$ cat config.mk
export PLATFORM = asap7
export DESIGN_NAME = mat_addr_seq_flat
export DESIGN_NICKNAME = d
export VERILOG_FILES = /design/src/rtl/mat_addr_seq_if.sv /design/src/rtl/mat_addr_seq.sv /design/src/flat_wrapper.sv
export SDC_FILE = /design/constraint.sdc
export NUM_CORES = 1
export LEC_CHECK = 0
export ABC_AREA = 1
export BUFFER_PORTS_ARGS = -buffer_cell BUFx4_ASAP7_75t_R
export CORE_ASPECT_RATIO = 0.6
export CORE_UTILIZATION = 41
export CORNER = BC
export CTS_BUF_LIST = BUFx8_ASAP7_75t_R
export DETAILED_ROUTE_END_ITERATION = 7
export GPL_TIMING_DRIVEN = 1
export HOLD_SLACK_MARGIN = 2.0
export PLACE_DENSITY = 0.72
export SLEW_MARGIN = 20
export SYNTH_ARGS = -nofsm -noshare
export SYNTH_HDL_FRONTEND = slang
export SYNTH_SLANG_ARGS = --single-unit
$ cat constraint.sdc
# times in ps, capacitances in fF
create_clock -name clk -period 400 [get_ports clk]
set_input_delay 80 -clock clk [delete_from_list [all_inputs] [get_ports clk]]
set_output_delay 80 -clock clk [all_outputs]
set_load 2 [all_outputs]
$ cat src/rtl/mat_addr_seq_if.sv
// Candidate handshake and bank write/readout bundle
// for the matching address sequencer.
interface mat_addr_seq_if #(
  parameter int ADDR_W = 15,
  parameter int SLOT_W = 4
);
  logic              start;
  logic              featValid;
  logic [ADDR_W-1:0] featAddr;
  logic              featReady;
  logic              frameEnd;
  logic              wrEn;
  logic [SLOT_W-1:0] wrSlot;
  logic [ADDR_W-1:0] wrAddr;
  logic              posReaden;
  logic [SLOT_W:0]   matchCount;
  logic              readAck;
  logic              busy;
  logic              overflow;

  modport master (
    input  start, featValid, featAddr,
    input  frameEnd, readAck,
    output featReady, wrEn, wrSlot, wrAddr,
    output posReaden, matchCount, busy,
    output overflow
  );

  modport slave (
    output start, featValid, featAddr,
    output frameEnd, readAck,
    input  featReady, wrEn, wrSlot, wrAddr,
    input  posReaden, matchCount, busy,
    input  overflow
  );
endinterface

$ cat src/rtl/mat_addr_seq.sv
// Assigns per-frame feature-point addresses to
// bank slots, then requests matching until acked.
module mat_addr_seq #(
  parameter int ADDR_W = 15,
  parameter int SLOTS  = 16,
  parameter int SLOT_W = 4
) (
  input logic           clk,
  input logic           rst,
  mat_addr_seq_if.master bus
);
  typedef enum logic [2:0] {
    IDLE, COLLECT, DRAIN, REPORT, SKIP
  } state_t;

  localparam logic [SLOT_W:0] LAST =
    (SLOT_W+1)'(SLOTS - 1);

  state_t            state, stateNext;
  logic [SLOT_W:0]   count, countNext;
  logic              frameDone, frameDoneNext;
  logic              ovf, ovfNext;
  logic              wrEn, wrEnNext;
  logic [SLOT_W-1:0] wrSlot, wrSlotNext;
  logic [ADDR_W-1:0] wrAddr, wrAddrNext;
  logic              ready;
  logic              accept;

  assign ready  = (state == COLLECT) ||
                  (state == SKIP);
  assign accept = bus.featValid & ready;

  always_ff @(posedge clk or posedge rst) begin
    if (rst) begin
      state     <= IDLE;
      count     <= '0;
      frameDone <= 1'b0;
      ovf       <= 1'b0;
      wrEn      <= 1'b0;
      wrSlot    <= '0;
      wrAddr    <= '0;
    end else begin
      state     <= stateNext;
      count     <= countNext;
      frameDone <= frameDoneNext;
      ovf       <= ovfNext;
      wrEn      <= wrEnNext;
      wrSlot    <= wrSlotNext;
      wrAddr    <= wrAddrNext;
    end
  end

  always_comb begin
    stateNext     = state;
    countNext     = count;
    frameDoneNext = frameDone;
    ovfNext       = ovf;
    wrEnNext      = 1'b0;
    wrSlotNext    = wrSlot;
    wrAddrNext    = wrAddr;
    unique case (state)
      IDLE: begin
        if (bus.start) begin
          stateNext     = COLLECT;
          countNext     = '0;
          ovfNext       = 1'b0;
          frameDoneNext = 1'b0;
        end
      end
      COLLECT: begin
        if (accept) begin
          wrEnNext   = 1'b1;
          wrSlotNext = count[SLOT_W-1:0];
          wrAddrNext = bus.featAddr;
          countNext  = count + 1'b1;
        end
        // filling the bank wins over frameEnd
        if (accept && count == LAST) begin
          stateNext     = DRAIN;
          frameDoneNext = bus.frameEnd;
        end else if (bus.frameEnd &&
                     (accept || count != '0)) begin
          stateNext     = DRAIN;
          frameDoneNext = 1'b1;
        end else if (bus.frameEnd) begin
          stateNext = IDLE;
        end
      end
      DRAIN: stateNext = REPORT;
      REPORT: begin
        if (bus.readAck)
          stateNext = frameDone ? IDLE : SKIP;
      end
      SKIP: begin
        if (accept)       ovfNext   = 1'b1;
        if (bus.frameEnd) stateNext = IDLE;
      end
      default: stateNext = IDLE;
    endcase
  end

  assign bus.featReady  = ready;
  assign bus.wrEn       = wrEn;
  assign bus.wrSlot     = wrSlot;
  assign bus.wrAddr     = wrAddr;
  assign bus.posReaden  = (state == REPORT);
  assign bus.matchCount =
    (state == REPORT) ? count : '0;
  assign bus.busy       = (state != IDLE);
  assign bus.overflow   = ovf;
endmodule

$ cat src/flat_wrapper.sv
// flat-port wrapper written by rule: the top's interface ports become plain ports
module mat_addr_seq_flat 
#(
  parameter int ADDR_W = 15,
  parameter int SLOTS  = 16,
  parameter int SLOT_W = 4
)
  (clk, rst, bus_start, bus_featValid, bus_featAddr, bus_frameEnd, bus_readAck, bus_featReady, bus_wrEn, bus_wrSlot, bus_wrAddr, bus_posReaden, bus_matchCount, bus_busy, bus_overflow);
  mat_addr_seq_if #(.ADDR_W(ADDR_W), .SLOT_W(SLOT_W)) bus_i ();
  input logic clk;
  input logic rst;
  input wire logic [$bits(bus_i.start)-1:0] bus_start;
  input wire logic [$bits(bus_i.featValid)-1:0] bus_featValid;
  input wire logic [$bits(bus_i.featAddr)-1:0] bus_featAddr;
  input wire logic [$bits(bus_i.frameEnd)-1:0] bus_frameEnd;
  input wire logic [$bits(bus_i.readAck)-1:0] bus_readAck;
  output wire logic [$bits(bus_i.featReady)-1:0] bus_featReady;
  output wire logic [$bits(bus_i.wrEn)-1:0] bus_wrEn;
  output wire logic [$bits(bus_i.wrSlot)-1:0] bus_wrSlot;
  output wire logic [$bits(bus_i.wrAddr)-1:0] bus_wrAddr;
  output wire logic [$bits(bus_i.posReaden)-1:0] bus_posReaden;
  output wire logic [$bits(bus_i.matchCount)-1:0] bus_matchCount;
  output wire logic [$bits(bus_i.busy)-1:0] bus_busy;
  output wire logic [$bits(bus_i.overflow)-1:0] bus_overflow;
  assign bus_i.start = bus_start;
  assign bus_i.featValid = bus_featValid;
  assign bus_i.featAddr = bus_featAddr;
  assign bus_i.frameEnd = bus_frameEnd;
  assign bus_i.readAck = bus_readAck;
  assign bus_featReady = bus_i.featReady;
  assign bus_wrEn = bus_i.wrEn;
  assign bus_wrSlot = bus_i.wrSlot;
  assign bus_wrAddr = bus_i.wrAddr;
  assign bus_posReaden = bus_i.posReaden;
  assign bus_matchCount = bus_i.matchCount;
  assign bus_busy = bus_i.busy;
  assign bus_overflow = bus_i.overflow;
  mat_addr_seq #(.ADDR_W(ADDR_W), .SLOTS(SLOTS), .SLOT_W(SLOT_W)) u_core (.clk(clk), .rst(rst), .bus(bus_i));
endmodule
$ cat asap7_excerpts/config.mk
# Some lines of asap7/config.mk
# A value set with ?= is a default, which the design's own settings replace.
export DONT_USE_CELLS          = *x1p*_ASAP7* *xp*_ASAP7*
export DONT_USE_CELLS          += SDF* ICG*
export IO_PLACER_H             ?= M4
export IO_PLACER_V             ?= M5
export PLACE_DENSITY ?= 0.60
export MIN_ROUTING_LAYER       ?= M2
export MIN_CLK_ROUTING_LAYER   ?= M4
export MAX_ROUTING_LAYER       ?= M7
$ cat asap7_excerpts/tech.lef
# Some lines of asap7/lef/asap7_tech_1x_201209.lef
LAYER M2
  TYPE ROUTING ;
  DIRECTION HORIZONTAL ;
  WIDTH 0.018 ;
  PITCH 0.045 0.036 ;
END M2
LAYER M3
  TYPE ROUTING ;
  DIRECTION VERTICAL ;
  PITCH 0.036 ;
  WIDTH 0.018 ;
END M3
LAYER M4
  TYPE ROUTING ;
  DIRECTION HORIZONTAL ;
  PITCH 0.048 ;
  WIDTH 0.024 ;
END M4
LAYER M5
  TYPE ROUTING ;
  DIRECTION VERTICAL ;
  PITCH 0.048 ;
  WIDTH 0.024 ;
END M5
LAYER M6
  TYPE ROUTING ;
  DIRECTION HORIZONTAL ;
  PITCH 0.064 ;
  WIDTH 0.032 ;
END M6
LAYER M7
  TYPE ROUTING ;
  DIRECTION VERTICAL ;
  PITCH 0.064 ;
  WIDTH 0.032 ;
  TYPE ROUTING ;
  DIRECTION VERTICAL ;
END M7
# Some lines of asap7/lef/asap7sc7p5t_28_R_1x_220121a.lef
SITE asap7sc7p5t
  CLASS CORE ;
  SIZE 0.054 BY 0.270 ;
END asap7sc7p5t
$ cat asap7_excerpts/setRC.tcl
# Some lines of asap7/setRC.tcl
# Resistance in kohm and capacitance in fF, per um of wire. Final timing uses extracted values instead.
set_layer_rc -layer M2 -resistance 4.62311E-02 -capacitance 1.84542E-01
set_layer_rc -layer M3 -resistance 3.63251E-02 -capacitance 1.53955E-01
set_layer_rc -layer M4 -resistance 2.03083E-02 -capacitance 1.89434E-01
set_layer_rc -layer M5 -resistance 1.93005E-02 -capacitance 1.71593E-01
set_layer_rc -layer M6 -resistance 1.18619E-02 -capacitance 1.76146E-01
set_layer_rc -layer M7 -resistance 1.25311E-02 -capacitance 1.47030E-01
set_wire_rc -signal -resistance 3.23151E-02 -capacitance 1.73323E-01
set_wire_rc -clock -resistance 5.13971E-02 -capacitance 1.44549E-01
$ cat asap7_excerpts/cells.lib
/* Excerpt of the cell library that the flow read, with its values unchanged. Cells: for some kinds
   of gate, the type with the most instances after synthesis of the first run. Some cells of the
   worst setup path after layout of the first run are included. Delay tables are given for some arcs
   of that path, cut to the rows and columns near its slews and loads. Further tables are examples,
   with their first few index points only. Units and nominal conditions, the same in each file, are
   given once. Everything else is left out. */
/* asap7/lib/NLDM/asap7sc7p5t_INVBUF_RVT_FF_nldm_220122.lib.gz */
library (asap7sc7p5t_INVBUF_RVT_FF_nldm_211120) {
  delay_model : table_lookup;
  capacitive_load_unit (1,ff);
  leakage_power_unit : "1pW";
  time_unit : "1ps";
  voltage_unit : "1V";
  nom_temperature : 0;
  nom_voltage : 0.77;
  operating_conditions (PVT_0P77V_0C) {
    process : 1;
    temperature : 0;
    voltage : 0.77;
  }
  lu_table_template (delay_template_7x7_x1) {
    variable_1 : input_net_transition;
    variable_2 : total_output_net_capacitance;
  }
  cell (BUFx4_ASAP7_75t_R) {
    area : 0.10206;
    pin (Y) {
      direction : output;
      function : "A";
      timing () {
        related_pin : "A";
        timing_sense : positive_unate;
        timing_type : combinational;
        cell_rise (delay_template_7x7_x1) {
          index_1 ("5, 10");
          index_2 ("2.88, 5.76");
          values ( \
            "17.9418, 20.6091", \
            "19.4929, 22.2241" \
          );
        }
      }
    }
    pin (A) {
      direction : input;
      capacitance : 0.581966;
    }
  }
  cell (INVx1_ASAP7_75t_R) {
    area : 0.04374;
    leakage_power () {
      value : 32.6162;
    }
    pin (Y) {
      direction : output;
      function : "!A";
      timing () {
        related_pin : "A";
        timing_sense : negative_unate;
        timing_type : combinational;
        cell_rise (delay_template_7x7_x1) {
          index_1 ("20, 40, 80");
          index_2 ("1.44, 2.88");
          values ( \
            "11.5546, 16.0743", \
            "15.3862, 21.4407", \
            "20.7902, 28.861" \
          );
        }
      }
    }
    pin (A) {
      direction : input;
      capacitance : 0.683716;
    }
  }
}
/* asap7/lib/NLDM/asap7sc7p5t_SIMPLE_RVT_FF_nldm_211120.lib.gz */
library (asap7sc7p5t_SIMPLE_RVT_FF_nldm_250407) {
  lu_table_template (delay_template_7x7) {
    variable_1 : input_net_transition;
    variable_2 : total_output_net_capacitance;
  }
  power_lut_template (power_template_7x7) {
    variable_1 : input_transition_time;
    variable_2 : total_output_net_capacitance;
  }
  cell (AND2x2_ASAP7_75t_R) {
    area : 0.08748;
    pin (Y) {
      direction : output;
      function : "(A * B)";
      timing () {
        related_pin : "A";
        timing_sense : positive_unate;
        timing_type : combinational;
        cell_rise (delay_template_7x7) {
          index_1 ("40, 80");
          index_2 ("1.44, 2.88");
          values ( \
            "19.8962, 22.4671", \
            "23.2849, 25.939" \
          );
        }
      }
    }
    pin (A) {
      direction : input;
      capacitance : 0.565527;
    }
    pin (B) {
      direction : input;
      capacitance : 0.577011;
    }
  }
  cell (AND3x1_ASAP7_75t_R) {
    area : 0.08748;
    pin (Y) {
      direction : output;
      function : "(A * B * C)";
      timing () {
        related_pin : "B";
        timing_sense : positive_unate;
        timing_type : combinational;
        cell_rise (delay_template_7x7) {
          index_1 ("20, 40");
          index_2 ("5.76, 11.52, 23.04");
          values ( \
            "34.652, 49.9277, 80.1295", \
            "37.6974, 53.023, 83.2383" \
          );
        }
      }
    }
    pin (A) {
      direction : input;
      capacitance : 0.653322;
    }
    pin (B) {
      direction : input;
      capacitance : 0.612447;
    }
    pin (C) {
      direction : input;
      capacitance : 0.645417;
    }
  }
  cell (NOR2x1_ASAP7_75t_R) {
    area : 0.08748;
    cell_leakage_power : 45.8729;
    leakage_power () {
      value : 45.8729;
    }
    pin (Y) {
      direction : output;
      function : "(!A * !B)";
      internal_power () {
        related_pin : "B";
        rise_power (power_template_7x7) {
          index_1 ("5, 10");
          index_2 ("0.72, 1.44, 2.88");
          values ( \
            "0.582777, 0.596245, 0.607077", \
            "0.567803, 0.578972, 0.593691" \
          );
        }
      }
    }
    pin (A) {
      direction : input;
      capacitance : 1.08944;
    }
    pin (B) {
      direction : input;
      capacitance : 1.10419;
    }
  }
}
/* asap7/lib/NLDM/asap7sc7p5t_SEQ_RVT_FF_nldm_220123.lib */
library (asap7sc7p5t_SEQ_RVT_FF_nldm_220123) {
  lu_table_template (delay_template_7x7) {
    variable_1 : input_net_transition;
    variable_2 : total_output_net_capacitance;
  }
  power_lut_template (passive_power_template_7x1) {
    variable_1 : input_transition_time;
  }
  cell (DFFASRHQNx1_ASAP7_75t_R) {
    area : 0.37908;
    leakage_power () {
      value : 190.671;
    }
    pin (QN) {
      direction : output;
      function : "IQN";
      timing () {
        related_pin : "CLK";
        timing_sense : non_unate;
        timing_type : rising_edge;
        cell_fall (delay_template_7x7) {
          index_1 ("10, 20, 40");
          index_2 ("5.76, 11.52");
          values ( \
            "57.9249, 73.4601", \
            "60.73, 76.2625", \
            "64.8754, 80.4174" \
          );
        }
      }
    }
    pin (CLK) {
      direction : input;
      capacitance : 0.503152;
      internal_power () {
        when : "(!D * !RESETN * !SETN * !QN)";
        rise_power (passive_power_template_7x1) {
          index_1 ("5, 10, 20");
          values ( \
            "0.3345, 0.32966, 0.324972" \
          );
        }
      }
    }
    pin (D) {
      direction : input;
      capacitance : 0.623429;
    }
    pin (RESETN) {
      direction : input;
      capacitance : 0.802909;
    }
    pin (SETN) {
      direction : input;
      capacitance : 1.16446;
    }
    ff (IQN,IQNN) {
      clear : "!SETN";
      clocked_on : "CLK";
      next_state : "!D";
      preset : "!RESETN";
    }
  }
}
# After elaboration in Yosys (flattened, before gate mapping)

Cells that the tools add are included.

Word-level logic and storage cells: 52
Register bits: 30
Input bits: 21

Bitwise gates (word level): 1
Reduce and logical (&&, ||, !) cells: 14
Mux-type cells: 19
Add/sub/neg operators: 1
Equal/unequal tests: 10

Operators by type and width:

| operator                                                                | count |
|---|---|
| 3-bit 2-to-1 mux                                                        | 6 |
| 5-bit 2-to-1 mux                                                        | 3 |
| 3-bit case mux with 5 select lines                                      | 1 |
| 5-bit case mux with 2 select lines                                      | 1 |
| 3-bit AND reduction                                                     | 3 |
| 3-bit by 2-bit == test with 1-bit output, second input constant         | 2 |
| 1-bit 2-to-1 mux                                                        | 6 |
| 5-bit by 1-bit adder with 5-bit output, second input constant           | 1 |
| 5-bit by 4-bit == test with 1-bit output, second input constant         | 1 |
| 5-bit nonzero test                                                      | 1 |
| 2-bit by 1-bit inequality test with 1-bit output, second input constant | 2 |
| 2-bit inequality test, second input constant                            | 2 |
| 1-bit case mux with 2 select lines                                      | 2 |
| 2-bit AND reduction                                                     | 2 |
| 2-bit nonzero test                                                      | 2 |
| 3-bit by 1-bit == test with 1-bit output, second input constant         | 1 |
| 3-bit == test, second input constant                                    | 1 |
| 3-bit zero test                                                         | 1 |
| 3-bit inequality test, second input constant                            | 1 |
| 3-bit nonzero test                                                      | 1 |
| 1-bit logical AND                                                       | 2 |
| 1-bit logical OR                                                        | 2 |
| 1-bit bitwise AND                                                       | 1 |

# Longest topological paths before layout

Gate-level depths: netlist of the first run.

Word-level depth: 8
Gate-level depth with buffers: 7
Depth with buffers taken out: 7

# Worst setup path after synthesis of the first run

OpenSTA, ideal clock, no wires.

Path type: register -> output
Start point: register u_core.state[1]
End point: output bus_matchCount[0]
Setup slack: 188.8 ps
Data arrival time: 131.2 ps
Required time: 320.0 ps
Cell stages (with the launch flop): 5
Buffers on the path: 1
Path through: DFFASRHQNx1 -> INVx1 -> AND3x1 -> BUFx4f -> AND2x2

Cells in the longest elaborated chain, start to end: 2

Ends and longest elaborated chain:

| element                                  | line                | RTL |
|---|---|---|
| start, declared                          | mat_addr_seq.sv:19  | `state_t state, stateNext;` |
| start signal, assigned                   | mat_addr_seq.sv:43  | `state <= stateNext;` |
| 3-bit by 2-bit == test with 1-bit output | -                   |  |
| via bus_posReaden                        | flat_wrapper.sv:21  | `output wire logic [$bits(bus_i.posReaden)-1:0] bus_posReaden;` |
| 5-bit 2-to-1 mux                         | mat_addr_seq.sv:108 | `(state == REPORT) ? count : '0;` |
| end, declared                            | flat_wrapper.sv:22  | `output wire logic [$bits(bus_i.matchCount)-1:0] bus_matchCount;` |

The timed path passes the listed nets, and every way through them passes these cells.

# Final worst setup path of the first run

Start point: register u_core.state[1]
End point: output bus_matchCount[2]

Cells in the longest elaborated chain, start to end: 2

Ends and longest elaborated chain:

| element                                  | line |
|---|---|
| 3-bit by 2-bit == test with 1-bit output | mat_addr_seq.sv:108 |
| 5-bit 2-to-1 mux                         | mat_addr_seq.sv:108 |

Every way passes these cells.

# Cells and area after synthesis of the first run, for the excerpt's cell types

Instances and area:

| cell                          | count | total area (sq um) |
|---|---|---|
| INVx1                         | 36    | 1.575 |
| DFFASRHQNx1                   | 30    | 11.372 |
| NOR2x1                        | 24    | 2.100 |
| AND2x2                        | 8     | 0.700 |
| AND3x1                        | 2     | 0.175 |
| types not in the excerpt (23) | 62    | 6.488 |
| all cells                     | 162   | 22.409 |

# Cell delays on the worst setup path of the routed design of the first run

With extracted wires. A load is pins plus wire; the timer also models wire resistance, so a delay can differ from the table's value at that load.

Path type: register -> output
Launch clock arrival: 35.5 ps

Arcs:

| cell        | pins      | edge in and out | input wire delay (ps) | slew at the input (ps) | load (fF) | cell delay (ps) |
|---|---|---|---|---|---|---|
| DFFASRHQNx1 | CLK -> QN | rise -> fall    | 0.0                   | 10.5                   | 6.47      | 59.6 |
| INVx1       | A -> Y    | fall -> rise    | 0.7                   | 45.5                   | 2.70      | 21.6 |
| AND3x1      | B -> Y    | rise -> rise    | 0.2                   | 27.1                   | 8.02      | 41.2 |
| AND2x2      | A -> Y    | rise -> rise    | 1.3                   | 53.6                   | 0.75      | 19.8 |
| BUFx4       | A -> Y    | rise -> rise    | 0.1                   | 7.3                    | 2.29      | 18.0 |

Data arrival time: 198.3 ps
Required time: 320.0 ps
Setup slack: 121.7 ps

==> results.md, run 1 <==
- Final min period: 278 ps
- Most frequent cells in the layout: BUFx4, INVx1, DFFASRHQNx1, TIEHIx1, NOR2x1
- Register area share after synthesis: 50.7%
- Clock latency on the worst-skew pair: 35 ps
- Final worst path period share: 69.6%
- Slowest cell delay on critical path: 60 ps
- Chip width: 11.5 um
- Syn avg cell area: 0.138 um2
- Fin worst setup slack: 122 ps
- PwrDens: 22200 mW/mm2
- Xor/xnor share of the synthesized area: 0%
- Critical Path AT: 198 ps
- FF-to-FF Start: u_core.state[0]$_DFFE_PP0P_
- CORE AREA: 51.3 um2
- Sink Count: 30
- Overall Power: 0.674 mW
- Gpl congestion: 0.505
- Setup crit start kind: flip-flop
- Number of fillers in the final layout: 305
- Initial Util: 43.7%
- Hpwl dp: 325 um
- Final core utilization: 59.1%
- Simple-Gate Fraction of Synth Area: 22.4%
- Synth Cell Area: 22.4 um2
- Final setup vio count: 0
- Top post-synthesis cells by area: DFFASRHQNx1, NOR2x1, AO21x1
- Unrepaired setup endpoints after global routing: no
- Max Cap Violations: 0
- Bufs on Longest Clock Path: 2
- Cell taking the most area after synthesis: DFFASRHQNx1
- Finished Layout Cells: 283
- Main combinational cell family by area after synthesis: simple AND/OR/NAND/NOR gates
- Pleak: 14.7 nW
- Via density: 5.73
- Worst hold path type: flip-flop to flip-flop
- Post-synthesis adder-cell area fraction: 0%
- CP endpoint kind: primary output
- Hold Vio Cnt, Final: 0
- Compound-Gate Fraction of Synth Area: 15.8%
- Delay-heaviest family, CP: simple AND/OR/NAND/NOR gates
- Setup TNS: 0 ps
- Number of detailed-route iterations in the first pass: 2
- PostCTS Resize Cnt: 0
- Peak supply drop: 0.00640 V
- Setup CP Type: flip-flop to primary output
- Area Growth Syn to Fin: 35.4%
- Port bufs: 49
- Share of cells above drive strength 1: 31.3%
- ANT cells: 0
- Number of remaining DRC errors: 0
- First-pass GRT wire length: 700 um
- Tot GR Track Use: 6.30%
- Vias in the first global route: 1529
- Min-delay src: u_core.bus.wrSlot[0]$_DFFE_PP0P_
- Die H: 7.73 um
- H-tree depth: 2
- Yosys warns: 1
- Post-Route WL: 421 um
- Fmax: 3590 MHz
- CTS tree: done
- Clock Pin Slew Worst Setup and Hold Paths: 11 ps
- Critical Path Slowest Stage Cell: DFFASRHQNx1
- Clk_skew: 1.43 ps
- Slew margin rel.: 39.9%
- Slew @ Worst Pin: 192 ps
- Slew Limit Fails: 0
- DRT antenna net count: 0
- Pre-CTS WS: 150 ps
- Commonest non-fill, non-tap cell in the layout: BUFx4
- Die area: 89.2 um2
- Post-Synthesis Cells: 162
- FF/Latch Area: 11.4 um2
- Largest net degree at the start of global routing: 44
- Setup Fix Bufs, Post-CTS: 0
- Gr ovfl total: 0
- Io pins: 50
- TritonCTS buffer count: 5
- Buffer and inverter count on the worst path: 2
- Hold buffer count at CTS: 0
- DRT iter0 DRCs: 22
- Critical path, cell by cell: INVx1 > AND3x1 > AND2x2 > BUFx4
- CP startpoint: u_core.state[1]$_DFFE_PP0P_
- Routed via count: 1623
- Placed Cells: 275
- Outcome: finished clean
- Synth Register Bits: 30
- Area of the multi-input gates: 8.57 um2
- Rows: 20
- CP required: 320 ps
- Worst-path fanout max: 8
- WL/cell: 1.49 um
- Nets@finish: 263
- Area share of the largest cell type after synthesis: 50.7%
- Root Driver: BUFx8
- Yosys cell types: 28
[flip-flops by register name, indices dropped and copies added, names as in the netlist]
register,flops
u_core.frameDone,1
u_core.bus.wrAddr,15
u_core.bus.wrEn,1
u_core.count,5
u_core.bus.wrSlot,4
u_core.bus.overflow,1
u_core.state,3
[final timing paths]
path | cells past startpoint | endpoint | slack, ps
max | 4 | bus_matchCount[2] | 122
min reg2reg | 1 | u_core.bus.wrSlot[0]$_DFFE_PP0P_ | 41
max reg2reg | 7 | u_core.count[2]$_DFFE_PP0P_ | 171
min | 1 | u_core.bus.wrSlot[0]$_DFFE_PP0P_ | 41
max in group asynchronous | 2 | u_core.state[0]$_DFFE_PP0P_ | 273
min in group asynchronous | 2 | u_core.bus.wrAddr[10]$_DFFE_PP0P_ | 94
[Yosys cell counts]
master / count
DFFASRHQNx1: 30
NOR2x2: 1
AO21x2: 1
TIEHIx1: 1
OA21x2: 1
NAND2x2: 2
AND3x1: 2
AO22x1: 1
AO22x2: 1
BUFx4f: 1
AND4x1: 1
OA211x2: 1
AOI21x1: 5
NAND3x1: 1
NAND2x1: 9
BUFx12f: 1
NOR2x1: 24
AND2x2: 8
INVx3: 2
NAND3x2: 1
OR2x2: 1
BUFx3: 2
OR3x1: 1
INVx1: 36
BUFx6f: 1
AO21x1: 23
OR4x1: 1
OAI21x1: 3
[power breakdown]
part	switching, mW	internal [mW]	total, mW
Sequential	0.0480	0.181	0.229
Clock	0.0427	0.0700	0.113
Combinational	0.160	0.172	0.332
[stage by stage]
step | hold slack [ps] | area (um2)
detailed placement | 41.1 | 29.1
floorplan | 38.1 | 23.7
CTS | 41.4 | 30.3
global placement | 41.4 | 29.1
global route | 42.5 | 30.3
finish | 41.0 | 30.3
[per-layer routing]
layer	vias up	GRT usage, %	routed length [um]
M1	618	-	-
M2	847	15.3	170
M3	127	10.1	164
M4	31	3.25	64
M5	0	2.87	22
M6	0	0	0
M7	-	0	0
[cell families (layout without fill, tap and decap cells)]
logic type / Yosys count / after routing
compound gates: 36 / 36
buf+inv: 43 / 95
flops: 30 / 30
other cells: 1 / 30
simple gates: 52 / 52
[worst register-to-register path: stages, from the launching register on]
cell and delay [ps]:
DFFASRHQNx1 57, INVx3 15, NAND3x2 19, NOR2x2 59
INVx3 27, NAND2x2 10, INVx1 12, AO21x2 17
[layout make-up]
class	count	share of cell area [%]
multi-input combinational	88	28.3
sequential	30	37.5
inverter	38	5.67
clock buffer	6	3.46
timing repair buffer	49	16.5
clock inverter	2	0.481
tap	40	3.84
tie	30	4.32
No activity file was read; power rests on OpenSTA's default activity.
==> run 2: changes to the inputs <==
--- a/config.mk
+++ b/config.mk
@@ -14,7 +14,7 @@
 export DETAILED_ROUTE_END_ITERATION = 7
 export GPL_TIMING_DRIVEN = 1
 export HOLD_SLACK_MARGIN = 2.0
-export PLACE_DENSITY = 0.72
+export PLACE_DENSITY = 0.75
 export SLEW_MARGIN = 20
 export SYNTH_ARGS = -nofsm -noshare
 export SYNTH_HDL_FRONTEND = slang
==> constraint.sdc (replaced) <==
# times in ps, capacitances in fF
create_clock -name clk -period 230 [get_ports clk]
set_input_delay 46 -clock clk [delete_from_list [all_inputs] [get_ports clk]]
set_output_delay 46 -clock clk [all_outputs]
set_load 2 [all_outputs]
==> run 2 against run 1 <==
Net effect:
- core utilization increased by 0.20 points
- die area unchanged
- via count down 3.6%
- count of clock-buffer cells in the layout is 1 lower
- largest cell class unchanged
- combinational power rose by 79%
- non-clock buffer count rose by 3
- critical path type unchanged
- worst setup slack worse by 120 ps
==> results.md, run 2 (synthesized netlist as in run 1, its figures left out) <==
- Outcome: finished clean (unchanged)
- Nets@finish: 266 (was 263)
- DRT iter0 DRCs: 51 (was 22)
- Chip width: 11.5 um (unchanged)
- CP endpoint kind: primary output (unchanged)
- Share of cells above drive strength 1: 31.4% (was 31.3%)
- Final min period: 225 ps
- Slew Limit Fails: 0 (unchanged)
- Routed via count: 1564 (was 1623)
- DRT antenna net count: 0 (unchanged)
- Gpl congestion: 0.480 (was 0.505)
- Commonest non-fill, non-tap cell in the layout: BUFx4 (unchanged)
- Largest net degree at the start of global routing: 38 (was 44)
- Die area: 89.2 um2 (unchanged)
- Setup Fix Bufs, Post-CTS: 0 (unchanged)
- Setup TNS: 0 ps (unchanged)
- Fin worst setup slack: 5.29 ps (was 122 ps)
- Bufs on Longest Clock Path: 2 (unchanged)
- Sink Count: 30 (unchanged)
- PwrDens: 37800 mW/mm2 (was 22200 mW/mm2)
- Clock Pin Slew Worst Setup and Hold Paths: 10 ps (was 11 ps)
- Number of fillers in the final layout: 281 (was 305)
- Number of detailed-route iterations in the first pass: 4 (was 2)
- Setup CP Type: flip-flop to primary output (unchanged)
- Rows: 20 (unchanged)
- Initial Util: 43.7% (unchanged)
- Most frequent cells in the layout: BUFx4, INVx1, DFFASRHQNx1, TIEHIx1, NOR2x1 (unchanged)
- Port bufs: 49 (unchanged)
- Final setup vio count: 0 (unchanged)
- CORE AREA: 51.3 um2 (unchanged)
- Clock latency on the worst-skew pair: 35 ps (about the same)
- ANT cells: 0 (unchanged)
- Tot GR Track Use: 5.88% (was 6.30%)
- Post-Route WL: 402 um (was 421 um)
- Placed Cells: 278 (was 275)
- TritonCTS buffer count: 5 (unchanged)
- Finished Layout Cells: 285 (was 283)
- Root Driver: BUFx8 (unchanged)
- Hold Vio Cnt, Final: 0 (unchanged)
- Gr ovfl total: 0 (unchanged)
- Reg with most FFs: u_core.bus.wrAddr (unchanged)
- Max Cap Violations: 0 (unchanged)
- Vias in the first global route: 1522 (was 1529)
- Final worst path period share: 97.7%
- Setup crit start kind: flip-flop (unchanged)
- Number of remaining DRC errors: 0 (unchanged)
- Fmax: 4450 MHz
- CP required: 184 ps (was 320 ps)
- Slew @ Worst Pin: 69.8 ps (was 192 ps)
- Max reg flops: 15 (unchanged)
- Via density: 5.49 (was 5.73)
- Worst hold path type: primary input to flip-flop (was flip-flop to flip-flop)
- Area of the multi-input gates: 8.59 um2 (was 8.57 um2)
- H-tree depth: 2 (unchanged)
- WHS: 29.4 ps (was 41.0 ps)
- CTS tree: done (unchanged)
- Peak supply drop: 0.0110 V (was 0.00640 V)
- Top flop regs: u_core.bus.wrAddr (15), u_core.count (5), u_core.bus.wrSlot (4) (unchanged)
- Clk_skew: 1.26 ps (was 1.43 ps)
- Pleak: 14.8 nW (was 14.7 nW)
- Critical Path AT: 179 ps (was 198 ps)
- First-pass GRT wire length: 666 um (was 700 um)
- Slew margin rel.: 78.2% (was 39.9%)
- Die H: 7.73 um (unchanged)
- WL/cell: 1.41 um (was 1.49 um)
- Io pins: 50 (unchanged)
- Pre-CTS WS: 33.8 ps (was 150 ps)
- Worst-path fanout max: 8 (unchanged)
- Area Growth Syn to Fin: 35.9% (was 35.4%)
- Hpwl dp: 318 um (was 325 um)
- Unrepaired setup endpoints after global routing: no (unchanged)
- FF/Latch Area: 11.4 um2 (unchanged)
run 2: power by group:
part / internal [mW] / leakage, nW / switching, mW
Combinational: 0.304 / 10.7 / 0.289
Clock: 0.100 / 0.794 / 0.0649
Sequential: 0.315 / 3.34 / 0.0759
Total: 0.720 / 14.8 / 0.430
run 2: path summary, 6_finish.rpt:
| kind | start | endpoint | slack [ps] | cells after the start |
|---|---|---|---|---|
| max in group asynchronous | rst | u_core.state[0]$_DFFE_PP0P_ | 171 | 3 |
| worst min-delay path | bus_featAddr[0] | u_core.bus.wrAddr[0]$_DFFE_PP0P_ | 29 | 2 |
| min in group asynchronous | rst | u_core.bus.wrAddr[7]$_DFFE_PP0P_ | 40 | 3 |
| worst min register to register | u_core.bus.wrSlot[0]$_DFFE_PP0P_ | u_core.bus.wrSlot[0]$_DFFE_PP0P_ | 41 | 1 |
| worst max-delay path | u_core.state[0]$_DFFE_PP0P_ | bus_matchCount[2] | 5 | 4 |
| worst max register to register | u_core.state[2]$_DFFE_PP0P_ | u_core.bus.wrAddr[3]$_DFFE_PP0P_ | 40 | 5 |
run 2: stage by stage:
| stage | util, % | area (um2) | total power, mW |
|---|---|---|---|
| final | 59.3 | 30.4 | 1.15 |
| after global routing | 59.3 | 30.4 | 1.19 |
| after CTS | 59.3 | 30.4 | 1.16 |
| after detailed placement | 57.4 | 29.5 | 0.991 |
| after global placement | 57.4 | 29.5 | 0.986 |
| after floorplan | - | 23.7 | 0.812 |
run 2: timing repair:
| action | in CTS | in global routing |
|---|---|---|
| endpoints found under the hold margin | 0 | 0 |
| hold buffers | 0 | 0 |
| endpoints found under the setup margin | 5 | 0 |
| gates resized for setup | 1 | 0 |
run 2: routing by layer:
metal | global-route usage (%) | wire [um]
M2 | 14.1 | 177
M3 | 9.54 | 159
M4 | 3.34 | 42
M5 | 2.33 | 23
M6 | 0 | 0
M7 | 0 | 0
run 2: critical path, stage by stage, from the launching register on:
cell and delay (ps):
DFFASRHQNx1 56, INVx3 16, AND3x2 35, AND2x2 17, BUFx4 18
run 2: area by class of cell:
class	instances	share of cell area, %
flip-flops and latches	30	37.4
inverters	38	5.65
clock buffers	5	2.87
tie cells	30	4.31
multi-input cells	88	28.2
repair buffers	52	17.5
well taps	40	3.83
clock inverters	2	0.287
==> run 3: changes to the inputs <==
--- a/config.mk
+++ b/config.mk
@@ -7,15 +7,16 @@
 export LEC_CHECK = 0
 export ABC_AREA = 1
 export BUFFER_PORTS_ARGS = -buffer_cell BUFx4_ASAP7_75t_R
+export CELL_PAD_IN_SITES_DETAIL_PLACEMENT = 2
+export CELL_PAD_IN_SITES_GLOBAL_PLACEMENT = 2
 export CORE_ASPECT_RATIO = 0.6
-export CORE_UTILIZATION = 41
+export CORE_UTILIZATION = 31
 export CORNER = BC
 export CTS_BUF_LIST = BUFx8_ASAP7_75t_R
 export DETAILED_ROUTE_END_ITERATION = 7
 export GPL_TIMING_DRIVEN = 1
-export HOLD_SLACK_MARGIN = 2.0
-export PLACE_DENSITY = 0.75
-export SLEW_MARGIN = 20
+export HOLD_SLACK_MARGIN = 6.0
+export PLACE_DENSITY = 0.85
 export SYNTH_ARGS = -nofsm -noshare
 export SYNTH_HDL_FRONTEND = slang
 export SYNTH_SLANG_ARGS = --single-unit
==> run 3 against run 2 <==
Net effect:
- worst setup slack better by 4.0 ps
- global-route usage is 0.17 points lower
- clock skew up 0.12 ps
- routed wire length rose by 21%
- critical endpoint unchanged
- largest cell class unchanged
==> results.md, run 3 (synthesized netlist as in run 1, its figures left out) <==
- Area Growth Syn to Fin: 39.6% (was 35.9%)
- Clock latency on the worst-skew pair: 35 ps (about the same)
- Placed Cells: 286 (was 278)
- DRT antenna net count: 0 (unchanged)
- Worst hold endpoint: u_core.bus.wrAddr[13]$_DFFE_PP0P_ (was u_core.bus.wrAddr[0]$_DFFE_PP0P_)
- Gpl congestion: 0.503 (was 0.480)
- Area of the multi-input gates: 8.59 um2 (unchanged)
- Hold Vio Cnt, Final: 0 (unchanged)
- Final worst path period share: 95.9% (was 97.7%)
- Final min period: 221 ps (was 225 ps)
- Most frequent cells in the layout: BUFx4, INVx1, DFFASRHQNx1, TIEHIx1, NOR2x1 (unchanged)
- PwrDens: 39100 mW/mm2 (was 37800 mW/mm2)
- Bufs on Longest Clock Path: 2 (unchanged)
- Initial Util: 31.7% (was 43.7%)
- Gr ovfl total: 0 (unchanged)
- Sink Count: 30 (unchanged)
- Min-delay src: bus_featAddr[13] (was bus_featAddr[0])
- Reg with most FFs: u_core.bus.wrAddr (unchanged)
- Finished Layout Cells: 296 (was 285)
- TritonCTS buffer count: 5 (unchanged)
- Slew @ Worst Pin: 67.4 ps (was 69.8 ps)
- ANT cells: 0 (unchanged)
- WL M3: 209 um (was 159 um)
- Max Cap Violations: 0 (unchanged)
- Worst-path fanout max: 8 (unchanged)
- Overall Power: 1.22 mW (was 1.15 mW)
- CP startpoint: u_core.state[0]$_DFFE_PP0P_ (unchanged)
- Port bufs: 49 (unchanged)
- Reg2reg path depth: 6 (was 5)
- Max reg flops: 15 (unchanged)
- Area after DPL: 29.7 um2 (was 29.5 um2)
- Number of fillers in the final layout: 454 (was 281)
- Worst hold path type: primary input to flip-flop (unchanged)
- Die area: 111 um2 (was 89.2 um2)
- Setup TNS: 0 ps (unchanged)
- Critical Path AT: 175 ps (was 179 ps)
- Slew margin rel.: 79.0% (was 78.2%)
- Fmax: 4530 MHz (was 4450 MHz)
- Nets@finish: 268 (was 266)
- CP endpoint kind: primary output (unchanged)
- Post-Route WL: 488 um (was 402 um)
- FF/Latch Area: 11.4 um2 (unchanged)
- Root Driver: BUFx8 (unchanged)
- Hold Path Cell Cnt: 2 (unchanged)
- Worst r2r dst: u_core.count[1]$_DFFE_PP0P_ (was u_core.bus.wrAddr[3]$_DFFE_PP0P_)
- Rows: 24 (was 20)
- Share of cells above drive strength 1: 33.1% (was 31.4%)
- Routed via count: 1599 (was 1564)
- Top flop regs: u_core.bus.wrAddr (15), u_core.count (5), u_core.bus.wrSlot (4) (unchanged)
- Clk_skew: 1.38 ps (was 1.26 ps)
- Slew Limit Fails: 0 (unchanged)
- Hpwl dp: 398 um (was 318 um)
- Largest net degree at the start of global routing: 31 (was 38)
- DRT iter0 DRCs: 14 (was 51)
- R2r setup slk: 40 ps (about the same)
- Vias in the first global route: 1637 (was 1522)
- Io pins: 50 (unchanged)
- Pleak: 15.4 nW (was 14.8 nW)
- Chip width: 13.0 um (was 11.5 um)
- Via density: 5.40 (was 5.49)
- WL/cell: 1.65 um (was 1.41 um)
- Number of detailed-route iterations in the first pass: 3 (was 4)
- Setup crit start kind: flip-flop (unchanged)
- Hold buffer count at CTS: 0 (unchanged)
- Unrepaired setup endpoints after global routing: no (unchanged)
- FF-to-FF Start: u_core.state[2]$_DFFE_PP0P_ (unchanged)
- Clock Pin Slew Worst Setup and Hold Paths: 10 ps (about the same)
- Peak supply drop: 0.00946 V (was 0.0110 V)
- Number of remaining DRC errors: 0 (unchanged)
- Outcome: finished clean (unchanged)
- Setup CP Type: flip-flop to primary output (unchanged)
- H-tree depth: 2 (unchanged)
- First-pass GRT wire length: 791 um (was 666 um)
- CP required: 184 ps (about the same)
- Commonest non-fill, non-tap cell in the layout: BUFx4 (unchanged)
- Tot GR Track Use: 5.71% (was 5.88%)
- M4 WL: 48 um (was 42 um)
- CTS tree: done (unchanged)
- Final setup vio count: 0 (unchanged)
- Final core utilization: 44.3% (was 59.3%)
- Fin area: 31.3 um2 (was 30.4 um2)
- Die H: 8.59 um (was 7.73 um)
- CORE AREA: 70.7 um2 (was 51.3 um2)
- M2 wire length: 209 um (was 177 um)
-- run 3: layout make-up --
type                       instances  share of cell area [%]
sequential                        30                    36.3
multi-input combinational         88                    27.4
tap                               48                    4.47
inverter                          38                    5.50
timing repair buffer              54                    17.6
tie                               30                    4.19
clock buffer                       8                    4.47
-- run 3: metrics by stage --
| stage | setup slack [ps] | hold WS (ps) |
|---|---|---|
| 4_1_cts | 2.78 | 28.3 |
| 3_5_place_dp | 25.8 | 41.3 |
| 2_1_floorplan | 52.8 | 38.1 |
| 6_report | 9.32 | 28.8 |
| 3_3_place_gp | 29.9 | 40.0 |
| 5_1_grt | 4.49 | 28.1 |
-- run 3: what timing repair did --
item,CTS,global route
setup endpoints to repair,6,5
resized for setup,1,0
setup buffers,1,1
-- run 3: worst max path at each step --
stage,to,slack (ps),depth (start not counted)
CTS,bus_matchCount[2],3,4
finish,bus_matchCount[2],9,4
global placement,bus_matchCount[0],30,4
global route,bus_matchCount[4],4,4
floorplan,bus_matchCount[0],53,4
detailed placement,bus_matchCount[2],26,4
-- run 3: layer usage --
metal / track usage, % / part of all wire, % / up-vias
M7: 0 / 0 / -
M3: 9.66 / 43 / 66
M1: - / - / 628
M2: 13.0 / 43 / 877
M5: 2.14 / 4.3 / 0
M4: 3.56 / 9.8 / 28
M6: 0 / 0 / 0
-- run 3: where the power goes --
group / internal, mW / leakage [nW] / switching (mW)
Sequential: 0.315 / 3.34 / 0.0777
Clock: 0.156 / 1.22 / 0.0703
Combinational: 0.311 / 10.8 / 0.294
-- run 3: critical path, cell delays in order, from the launching register on --
cell	delay, ps
DFFASRHQNx1	52
INVx3	15
AND3x2	34
AND2x2	17
BUFx4	18
